<file path="src/rtl/snake_dir_queue_ctrl_if.sv">
// Keyboard/step inputs and game-control outputs of snake_dir_queue_ctrl.
// The master side is the keyboard/engine environment; the slave side is the controller.
interface snake_dir_queue_ctrl_if #(
  parameter int N_PLAYERS = 1
);
  logic [7:0]             key;
  logic                   key_pressed;
  logic                   step;
  logic [2*N_PLAYERS-1:0] snake_dir;
  logic                   start;
  logic                   pause;
  logic                   running;
  logic [N_PLAYERS-1:0]   key_drop;

  modport master (
    output key, key_pressed, step,
    input  snake_dir, start, pause, running, key_drop
  );

  modport slave (
    input  key, key_pressed, step,
    output snake_dir, start, pause, running, key_drop
  );
endinterface

</file>
<file path="src/rtl/snake_dir_queue_ctrl.sv">
// Keyboard-to-snake control: start/pause FSM plus one direction FIFO per player,
// popped once per game step, rejecting duplicate and 180-degree reversal requests.
module snake_dir_queue_ctrl #(
  parameter int         N_PLAYERS = 1,
  parameter int         DEPTH     = 4,
  parameter logic [1:0] DIR_RESET = 2'd0,
  parameter logic [1:0] DIR_START = 2'd1,
  parameter logic [7:0] P2_UP     = 8'h75,
  parameter logic [7:0] P2_RIGHT  = 8'h74,
  parameter logic [7:0] P2_DOWN   = 8'h72,
  parameter logic [7:0] P2_LEFT   = 8'h6B
) (
  input logic                  clk,
  input logic                  rst_n,
  snake_dir_queue_ctrl_if.slave bus
);

  // PS/2 set-2 make codes for player 1 and the global keys.
  localparam logic [7:0] KEY_W     = 8'h1D;
  localparam logic [7:0] KEY_D     = 8'h23;
  localparam logic [7:0] KEY_S     = 8'h1B;
  localparam logic [7:0] KEY_A     = 8'h1C;
  localparam logic [7:0] KEY_ENTER = 8'h5A;
  localparam logic [7:0] KEY_SPACE = 8'h29;

  localparam int PW = $clog2(DEPTH);

  typedef enum logic [1:0] {
    S_IDLE,
    S_RUN,
    S_PAUSED
  } state_t;

  state_t r_state, w_state_next;
  logic   r_start, r_pause;
  logic   w_start_next, w_pause_next;
  logic   w_enter, w_space, w_run;

  logic [2*N_PLAYERS-1:0] w_snake_dir;
  logic [N_PLAYERS-1:0]   w_key_drop;

  assign w_enter = bus.key_pressed && (bus.key == KEY_ENTER);
  assign w_space = bus.key_pressed && (bus.key == KEY_SPACE);
  assign w_run   = (r_state == S_RUN);

  // NOTE: every output of a combinational block gets a default first, so no path leaves it unassigned and infers a latch.
  always_comb begin
    w_state_next = r_state;
    w_start_next = 1'b0;
    w_pause_next = 1'b0;
    if (w_enter) begin
      w_state_next = S_RUN;
      w_start_next = 1'b1;
    end else if (w_space) begin
      case (r_state)
        S_RUN: begin
          w_state_next = S_PAUSED;
          w_pause_next = 1'b1;
        end
        S_PAUSED: begin
          w_state_next = S_RUN;
          w_pause_next = 1'b1;
        end
        default: ;
      endcase
    end
  end

  // NOTE: sequential state uses non-blocking assignments so all registers sample pre-edge values.
  always_ff @(posedge clk or negedge rst_n) begin
    if (!rst_n) begin
      r_state <= S_IDLE;
      r_start <= 1'b0;
      r_pause <= 1'b0;
    end else begin
      r_state <= w_state_next;
      r_start <= w_start_next;
      r_pause <= w_pause_next;
    end
  end

  for (genvar p = 0; p < N_PLAYERS; p++) begin : g_player
    localparam logic [7:0] K_UP    = (p == 0) ? KEY_W : P2_UP;
    localparam logic [7:0] K_RIGHT = (p == 0) ? KEY_D : P2_RIGHT;
    localparam logic [7:0] K_DOWN  = (p == 0) ? KEY_S : P2_DOWN;
    localparam logic [7:0] K_LEFT  = (p == 0) ? KEY_A : P2_LEFT;

    logic [1:0]  r_dir;
    logic [1:0]  r_mem [DEPTH];
    logic [PW-1:0] r_wr_ptr, r_rd_ptr;
    logic [PW:0] r_count;
    logic        r_drop;

    logic        w_hit, w_dir_key, w_pop, w_push, w_drop, w_full, w_empty;
    logic [1:0]  w_new_dir, w_ref;

    always_comb begin
      w_hit     = 1'b1;
      w_new_dir = 2'd0;
      case (bus.key)
        K_UP:    w_new_dir = 2'd0;
        K_RIGHT: w_new_dir = 2'd1;
        K_DOWN:  w_new_dir = 2'd2;
        K_LEFT:  w_new_dir = 2'd3;
        default: w_hit = 1'b0;
      endcase
    end

    assign w_empty   = (r_count == '0);
    assign w_full    = (r_count == (PW+1)'(DEPTH));
    // Legality is judged against the last queued request, not the applied one.
    assign w_ref     = w_empty ? r_dir : r_mem[r_wr_ptr - PW'(1)];
    assign w_dir_key = bus.key_pressed && w_run && w_hit;
    assign w_pop     = bus.step && w_run && !w_empty && !w_enter;
    assign w_drop    = w_dir_key && ((w_new_dir == w_ref) ||
                                     (w_new_dir == (w_ref ^ 2'b10)) ||
                                     (w_full && !w_pop));
    assign w_push    = w_dir_key && !w_drop;

    always_ff @(posedge clk or negedge rst_n) begin
      if (!rst_n) begin
        r_dir    <= DIR_RESET;
        r_wr_ptr <= '0;
        r_rd_ptr <= '0;
        r_count  <= '0;
        r_drop   <= 1'b0;
      end else begin
        r_drop <= w_drop;
        if (w_enter) begin
          r_dir    <= DIR_START;
          r_wr_ptr <= '0;
          r_rd_ptr <= '0;
          r_count  <= '0;
        end else begin
          if (w_pop) begin
            r_dir    <= r_mem[r_rd_ptr];
            r_rd_ptr <= r_rd_ptr + PW'(1);
          end
          if (w_push) r_wr_ptr <= r_wr_ptr + PW'(1);
          if (w_push && !w_pop)      r_count <= r_count + (PW+1)'(1);
          else if (w_pop && !w_push) r_count <= r_count - (PW+1)'(1);
        end
      end
    end

    // NOTE: FIFO storage has no reset; the count gates every read, so stale entries are never observed.
    always_ff @(posedge clk) begin
      if (w_push) r_mem[r_wr_ptr] <= w_new_dir;
    end

    assign w_snake_dir[2*p +: 2] = r_dir;
    assign w_key_drop[p]         = r_drop;
  end

  assign bus.snake_dir = w_snake_dir;
  assign bus.key_drop  = w_key_drop;
  assign bus.start     = r_start;
  assign bus.pause     = r_pause;
  assign bus.running   = w_run;

endmodule

</file>
<file path="src/flat_wrapper.sv">
// flat-port wrapper written by rule: the top's interface ports become plain ports
module snake_dir_queue_ctrl_flat 
#(
  parameter int         N_PLAYERS = 1,
  parameter int         DEPTH     = 4,
  parameter logic [1:0] DIR_RESET = 2'd0,
  parameter logic [1:0] DIR_START = 2'd1,
  parameter logic [7:0] P2_UP     = 8'h75,
  parameter logic [7:0] P2_RIGHT  = 8'h74,
  parameter logic [7:0] P2_DOWN   = 8'h72,
  parameter logic [7:0] P2_LEFT   = 8'h6B
)
  (clk, rst_n, bus_key, bus_key_pressed, bus_step, bus_snake_dir, bus_start, bus_pause, bus_running, bus_key_drop);
  snake_dir_queue_ctrl_if #(.N_PLAYERS(N_PLAYERS)) bus_i ();
  input logic clk;
  input logic rst_n;
  input wire logic [$bits(bus_i.key)-1:0] bus_key;
  input wire logic [$bits(bus_i.key_pressed)-1:0] bus_key_pressed;
  input wire logic [$bits(bus_i.step)-1:0] bus_step;
  output wire logic [$bits(bus_i.snake_dir)-1:0] bus_snake_dir;
  output wire logic [$bits(bus_i.start)-1:0] bus_start;
  output wire logic [$bits(bus_i.pause)-1:0] bus_pause;
  output wire logic [$bits(bus_i.running)-1:0] bus_running;
  output wire logic [$bits(bus_i.key_drop)-1:0] bus_key_drop;
  assign bus_i.key = bus_key;
  assign bus_i.key_pressed = bus_key_pressed;
  assign bus_i.step = bus_step;
  assign bus_snake_dir = bus_i.snake_dir;
  assign bus_start = bus_i.start;
  assign bus_pause = bus_i.pause;
  assign bus_running = bus_i.running;
  assign bus_key_drop = bus_i.key_drop;
  snake_dir_queue_ctrl #(.N_PLAYERS(N_PLAYERS), .DEPTH(DEPTH), .DIR_RESET(DIR_RESET), .DIR_START(DIR_START), .P2_UP(P2_UP), .P2_RIGHT(P2_RIGHT), .P2_DOWN(P2_DOWN), .P2_LEFT(P2_LEFT)) u_core (.clk(clk), .rst_n(rst_n), .bus(bus_i));
endmodule
</file>
<file path="config.mk">
export PLATFORM = ihp-sg13g2
export DESIGN_NAME = snake_dir_queue_ctrl_flat
export DESIGN_NICKNAME = d
export VERILOG_FILES = /design/src/rtl/snake_dir_queue_ctrl_if.sv /design/src/rtl/snake_dir_queue_ctrl.sv /design/src/flat_wrapper.sv
export SDC_FILE = /design/constraint.sdc
export NUM_CORES = 1
export LEC_CHECK = 0
export BUFFER_PORTS_ARGS = -buffer_cell sg13g2_buf_2
export CAP_MARGIN = 20
export CORE_ASPECT_RATIO = 1.75
export CORE_MARGIN = 20
export CORE_UTILIZATION = 25
export CTS_CLUSTER_SIZE = 4
export DETAILED_ROUTE_END_ITERATION = 7
export PLACE_DENSITY = 0.37
export SYNTH_ARGS = -nofsm -noshare
export SYNTH_HDL_FRONTEND = slang
export SYNTH_SLANG_ARGS = --single-unit
</file>
<file path="constraint.sdc">
create_clock -name clk -period 2.2 [get_ports clk]
set_input_delay 0.44 -clock clk [delete_from_list [all_inputs] [get_ports clk]]
set_output_delay 0.44 -clock clk [all_outputs]
set_load 0.05 [all_outputs]
</file>
# Word level (Yosys, flattened, before mapping)
# Memory sizes are Yosys's and may differ from the RTL's.
# Index checks and enable logic that the tools add are counted.
# W data, S select, Z words.
# totals
register_bits	14
input_bits	12
mem_bits_rw	8
elab_cells	75
memories	1
# classes
n_reduce_logical	28
bitwise_logic	1
mux	21
eq_ne	11
addsub	5
# mem_list
memory	words	width	read_ports	rd_ports_with_merged_regs	wr	line_no	text
u_core.g_player[0].r_mem	4	2	2	0	1	snake_dir_queue_ctrl.sv:89	logic [1:0] r_mem [DEPTH];
# op_table
operator	count
$eq A8 B5 Y1 const B	3
$mux W2	9
$eq A8 B6 Y1 const B	2
$logic_and A1 B1 Y1	12
$mux W3	3
$eq A8 B7 Y1 const B	1
$mux W1	7
$pmux W2 S3	1
$reduce_bool A2 Y1	3
$reduce_bool A3 Y1	2
$logic_not A1 Y1	5
$add A2 B1 Y2 const B	2
$eq A2 B2 Y1	2
$pmux W2 S2	1
$reduce_or A4 Y1	1
$add A3 B1 Y3 const B	1
$eq A3 B3 Y1 const B	1
$logic_not A3 Y1	1
$sub A3 B1 Y3 const B	1
$eq A2 B1 Y1 const B	1
$eq A2 B2 Y1 const B	1
$logic_or A1 B1 Y1	2
$reduce_and A2 Y1	1
$reduce_or A2 Y1	1
2 further kinds	2

# Longest topological paths before layout
# Gate-level depths: netlist of run 1.
# logic_depth
ltp_word	15
ltp_mapped	8
ltp_nobuf	7

# Worst setup path after synthesis of run 1
# OpenSTA, ideal clock, no wires.
# synth_path
path_kind	input -> register
start	in bus_key[6]
end	mem u_core.g_player[0].r_mem[0][0]
slack_ps	449
n_path_buf	1
t_arrival_ps	1628
required_time_ps	2076
setup_time_ps	124
path_stages	8
cell_sequence	or2_2 > or4_2 > o21ai_1 > xor2_1 > and3_1 > buf_8 > and3_1 > mux2_2
# synth_between
elab_chain_cells	12
word_cells_on_any_way	23
classes_between	eq/ne (7); mux (4); reduce/logical (12)
# synth_rtl
item	line_no	text
start, declared	flat_wrapper.sv:17	input wire logic [$bits(bus_i.key)-1:0] bus_key;
branches (longest 12 deep; another with $eq A8 B5 Y1)	n/a	
end, declared	snake_dir_queue_ctrl.sv:89	
# Several ways; the timed one is not identified.

# Final worst setup path of run 1
# layout_path
start	in bus_key[4]
end	mem u_core.g_player[0].r_mem[0][0]
# The elaborated chain is that of the path after synthesis.

==> impl_metrics.json, run 1 <==
{
  "num_vias": 905,
  "hold_buffers": 0,
  "power_switching_mw": 0.209,
  "vias_per_cell": 6.03,
  "grt_pass1_wl_mm": 6.52,
  "p_int_mw": 0.815,
  "die_area_sq_um": 18200,
  "cp.required_ns": 2.28,
  "gr-total-overflow": 0,
  "pwr-share-seq_pct": 63.0,
  "post-cts-setup-buffers": 0,
  "drt-wirelength-per-cell_um": 27.8,
  "drc": 0,
  "p_comb_share_pct": 19.7,
  "yosysMostFrequentCell": "dfrbpq_1",
  "netlist_area_sq_um": 2200,
  "synthCells": 117,
  "period_needed_ns": 1.70,
  "rows": 32,
  "place_area_sq_um": 2400,
  "ant_nets": 0,
  "outcome": "finished clean",
  "netlist_top_cells_count": "dfrbpq_1 (22), nor2_1 (12), mux2_1 (11)",
  "dr.first_iter.drc_count": 31,
  "worst_pin_slew_ns": 0.392,
  "finClkSkew_ns": 0.00409,
  "finalCritPeriodShare_pct": 77.1,
  "pwr-share-clk_pct": 17.3,
  "power_density_nw_per_um2": 412,
  "path_class": "input port to flop",
  "grt_use_total_pct": 3.51,
  "final_hold_viol_count": 0,
  "cts-root-buf": "buf_4",
  "cts_tree": "done",
  "fmax_mhz": 589,
  "yosysTopAreaCell": "dfrbpq_1",
  "slew_headroom_pct": 84.4,
  "cts.sinks": 22,
  "start_kind": "input port",
  "final_nets": 162,
  "htreeDepth": 2,
  "finalMaxSlewViolations": 0,
  "synth_top_area_share_pct": 49.0,
  "routed_wl_mm": 4.17,
  "critPathCaptureType": "flop",
  "cts.clk_slew.worst_paths_ns": 0.05,
  "start_util_pct": 25.8,
  "synth-seq-cells": 22,
  "critPathMaxFanout": 6,
  "cp.arrival_ns": 1.78,
  "n_tap_cell": 0,
  "rsz0062_at_grt": "no",
  "grt_max_degree": 9,
  "totalPowerFinal_mw": 1.02,
  "antenna_found_initial": 0,
  "ioPinCount": 18,
  "netSwitchingFraction_pct": 20.4,
  "design_area_sq_um": 2490,
  "place_congestion": 0.523,
  "yosysSeqAreaShare_pct": 49.0,
  "synth_area_leaders": "dfrbpq_1 (49%), mux2_1 (9.1%), mux4_1 (5.2%)",
  "layout-drive-gt1-share_pct": 18.7,
  "fp.dieH_um": 164,
  "cts_resized": 0,
  "hpwl_mm": 3.45,
  "synth_cell_type_count": 25,
  "maxCapViolations": 0,
  "n_antenna_cell": 0,
  "syn2layout_area_growth_pct": 13.0,
  "ir_worst_vdd_v": 0.00326,
  "portBuffers": 17,
  "synth_flop_cell": "dfrbpq_1",
  "setup_tns_ns": 0,
  "coreArea_sq_um": 8530,
  "clk_latency_ns": 0.19,
  "setup_viol": 0,
  "grt_pass1_vias": 957,
  "numCtsBuffers": 5,
  "drv_fanout": 0,
  "avgSynthCellArea_sq_um": 18.8,
  "die_x_um": 111,
  "dr.pass1.iters": 4,
  "hold_path.class": "flop to flop",
  "clockBufferDepth": 2,
  "yosysWarnings": 1,
  "p_leak_nw": 382
}
power by group through the flow:
stage | logic [mW] | clock network [mW] | registers, mW
floorplan | 0.162 | 0 | 0.641
global placement | 0.201 | 0 | 0.652
detailed placement | 0.202 | 0 | 0.654
CTS | 0.203 | 0.186 | 0.647
global route | 0.223 | 0.207 | 0.651
finish | 0.202 | 0.177 | 0.646
state kept, by name, indices dropped and copies added, names as in the netlist:
signal / cells
u_core.bus.pause: 1
u_core.bus.key_drop: 1
u_core.bus.snake_dir: 2
u_core.g_player.r_mem: 8
u_core.g_player.r_rd_ptr: 2
u_core.bus.start: 1
u_core.g_player.r_count: 3
u_core.r_state: 2
u_core.g_player.r_wr_ptr: 2
cells by family (layout without fill, tap and decap cells):
kind of cell	after synthesis	after routing	synth area share, %
flops	22	22	49.0
simple gates	54	54	22.7
other cells	1	8	0.330
mux	18	18	17.9
compound gates	10	10	4.12
buf+inv	7	33	2.72
xor+xnor	5	5	3.30
placed cells by master, fill, tap and decap left out, drive strengths merged:
cell and instances:
o21ai 6, nand2b 5, or2 4, nand3 7, xnor2 3, dfrbpq 22
and2 3, nor2 12, nand4 1, nand3b 3, tiehi 8, nor4 3
buf 27, nand2 6, mux2 15, mux4 3, a21oi 4, inv 6
and3 4, nor2b 5, xor2 2, or4 1
final timing paths:
kind,from,endpoint,slack (ns),cells past startpoint
hold / removal,u_core.bus.snake_dir[1],u_core.bus.snake_dir[1],0.31,2
max in group asynchronous,rst_n,u_core.g_player[0].r_rd_ptr[0],1.40,2
min in group asynchronous,rst_n,u_core.r_state[1],0.48,1
setup reg to reg,u_core.g_player[0].r_count[1],u_core.g_player[0].r_mem[0][0],0.63,7
setup / recovery,bus_key[4],u_core.g_player[0].r_mem[0][0],0.50,8
hold reg to reg,u_core.bus.snake_dir[1],u_core.bus.snake_dir[1],0.31,2
stage by stage:
stage          setup slack [ns]  hold WS (ns)  cells  util, %
6_report                  0.503         0.313    150     29.1
5_1_grt                   0.410         0.342    150     29.1
4_1_cts                   0.507         0.318    150     29.1
3_5_place_dp              0.295         0.305    143     28.2
3_3_place_gp              0.336         0.293    143     28.2
2_1_floorplan             0.449         0.292    124        -
per-layer routing:
metal	GRT usage, %	wire length [um]	up-vias	share of wire, %
Metal5	0	0	-	0
Metal4	0	74	0	1.8
Metal3	4.73	1540	17	37
Metal2	10.1	2550	401	61
Metal1	-	-	487	-
critical path, cell delays in order:
cell and delay, ns:
buf_2 0.06, nand2b_1 0.12, or4_2 0.26, o21ai_1 0.08
xor2_1 0.19, and3_1 0.23, and3_1 0.20, mux2_2 0.19
layout make-up:
type                    instances  area, sq um
fillers                       598         6050
flip-flops and latches         22         1080
multi-input cells              87         1060
repair buffers                 22          191
clock buffers                   5         72.6
tie cells                       8         58.1
inverters                       4         21.8
clock inverters                 2         10.9
No activity file was read; power rests on OpenSTA's default activity.
==> run 2: changes to the inputs <==
PLACE_DENSITY = 0.39   (was 0.37)
clock period = 1.5 ns   (was 2.2 ns; I/O delays follow)
==> run 2 against run 1 <==
Critical path depth unchanged. Clock power increased by 46%. Cell area increased by 9.8%. Non-clock buffer count increased by 30. Global-route usage increased by 0.14 points. Via count increased by 8.4%. Combinational power increased by 55%. Worst hold slack got worse by 0.013 ns. Sequential power increased by 47%. First-iteration DRC count increased by 32%. Wire length increased by 5.2%. Critical path type unchanged. Largest power group unchanged.
==> impl_metrics.json, run 2 (synthesis gave the netlist of run 1 again) <==
{
  "outcome": "finished clean",
  "drc": 0,
  "finalCritPeriodShare_pct": 94.1,
  "worstPathCellList": "buf_2 > nand3b_1 > or4_2 > o21ai_1 > xor2_1 > and3_2 > and3_1 > mux2_2",
  "die_x_um": 111,
  "path_class": "input port to flop",
  "hold_path.class": "flop to flop",
  "hpwl_mm": 3.68,
  "vias_per_cell": 5.45,
  "ant_nets": 0,
  "hold_buffers": 0,
  "maxCapViolations": 0,
  "dr.first_iter.drc_count": 41,
  "grt_use_total_pct": 3.65,
  "final_cell_mix": "buf_1 (33), dfrbpq_1 (22), buf_2 (18), mux2_1 (11), nor2_1 (10)",
  "start_util_pct": 25.8,
  "final_hold_viol_count": 0,
  "dr.pass1.iters": 4,
  "coreArea_sq_um": 8530,
  "finClkSkew_ns": 0.00368,
  "place_congestion": 0.524,
  "ir_worst_vdd_v": 0.00293,
  "slew_headroom_pct": 91.0,
  "portBuffers": 17,
  "critPathCaptureType": "flop",
  "dp_cells": 173,
  "ff2ff_setup_slack_ns": 0.14,
  "r2r-start": "u_core.g_player[0].r_count[0]",
  "numCtsBuffers": 5,
  "largest-register": "u_core.g_player.r_mem",
  "hold_end": "u_core.bus.snake_dir[1]",
  "setup_viol": 0,
  "rows": 32,
  "final_nets": 192,
  "final_common_cell": "buf_1",
  "critPathSlowestCell": "or4_2",
  "cts.sinks": 22,
  "gr-total-overflow": 0,
  "drv_fanout": 0,
  "crit_path_max_incr_delay_ns": 0.23,
  "worst_pin_slew_ns": 0.226,
  "largest_register_ff_count": 8,
  "grt_pass1_wl_mm": 6.83,
  "largest_registers": "u_core.g_player.r_mem (8), u_core.g_player.r_count (3)",
  "antenna_found_initial": 0,
  "cts.clk_slew.worst_paths_ns": 0.04,
  "fp.dieH_um": 164,
  "num_vias": 981,
  "layout-drive-gt1-share_pct": 18.9,
  "start_kind": "input port",
  "reg2reg_depth": 7,
  "ioPinCount": 18,
  "fmax_mhz": 709,
  "clk_latency_ns": 0.19,
  "hold_start": "u_core.bus.snake_dir[1]",
  "cts_tree": "done",
  "rsz0062_at_grt": "no",
  "n_antenna_cell": 0,
  "clockBufferDepth": 2,
  "n_tap_cell": 0,
  "cts-root-buf": "buf_4",
  "drt-wirelength-per-cell_um": 24.4,
  "totalPowerFinal_mw": 1.52,
  "r2r_end": "u_core.g_player[0].r_mem[0][0]",
  "grt_pass1_vias": 1016,
  "htreeDepth": 2,
  "die_area_sq_um": 18200,
  "power_density_nw_per_um2": 557,
  "cp.required_ns": 1.58,
  "finalMaxSlewViolations": 0,
  "critPathMaxFanout": 5,
  "cp.arrival_ns": 1.49,
  "p_leak_nw": 370,
  "grt_max_degree": 9,
  "stdcell_count": 180,
  "fill_cells": 592,
  "syn2layout_area_growth_pct": 24.2,
  "period_needed_ns": 1.41,
  "hold-path-cell-count": 2,
  "routed_wl_mm": 4.38
}
-- run 2: final cells by class --
type	count	area [sq um]	area share, %
Clock buffer	5	72.6	2.66
Clock inverter	2	10.9	0.398
Sequential cell	22	1080	39.4
Multi-Input combinational cell	87	1070	39.3
Tie cell	8	58.1	2.12
Inverter	4	21.8	0.797
Timing Repair Buffer	52	417	15.3
-- run 2: worst max-delay path: cells and delay by family --
kind	cells	cell delay [ns]
and+or+nand+nor	4	0.70
muxes	1	0.19
AOI/OAI and AO/OA	1	0.07
xor gates and xnor gates	1	0.17
buffers and inverters	1	0.06
-- run 2: metrics by stage --
step	hold WS (ns)	instance area (sq um)	worst slack [ns]	utilization (%)	TNS, ns
2_1_floorplan	0.299	2260	-0.0735	-	-0.414
3_3_place_gp	0.293	2630	-0.167	30.9	-1.85
3_5_place_dp	0.294	2630	-0.176	30.9	-1.96
4_1_cts	0.306	2720	0.00779	31.8	0
5_1_grt	0.324	2730	0.0213	32.0	0
6_report	0.301	2730	0.0889	32.0	0
-- run 2: layer usage --
layer	part of all wire [%]	wire, um	GRT usage [%]	up-vias
Metal5	0	0	0	-
Metal3	37	1610	4.61	14
Metal4	0.96	42	0	0
Metal2	62	2730	10.9	416
Metal1	-	-	-	551
-- run 2: worst max path at each step --
stage	startpoint	to	slack, ns
after detailed placement	bus_key[4]	u_core.g_player[0].r_count[0]	-0.18
after global routing	bus_key[2]	u_core.g_player[0].r_mem[0][0]	0.02
final	bus_key[2]	u_core.g_player[0].r_mem[0][0]	0.09
after global placement	bus_key[4]	u_core.g_player[0].r_count[0]	-0.17
after CTS	bus_key[4]	u_core.g_player[0].r_count[0]	0.008
after floorplan	bus_key[6]	u_core.g_player[0].r_mem[0][0]	-0.07
-- run 2: power breakdown --
group	internal [mW]	switching, mW
sequential	0.891	0.0603
clock	0.127	0.131
combinational	0.193	0.120
total	1.21	0.312
-- run 2: repair_timing --
action | 4_1_cts | 5_1_grt
setup buffers | 0 | 0
endpoints found under the setup margin | 0 | 12
gates resized for setup | 0 | 3
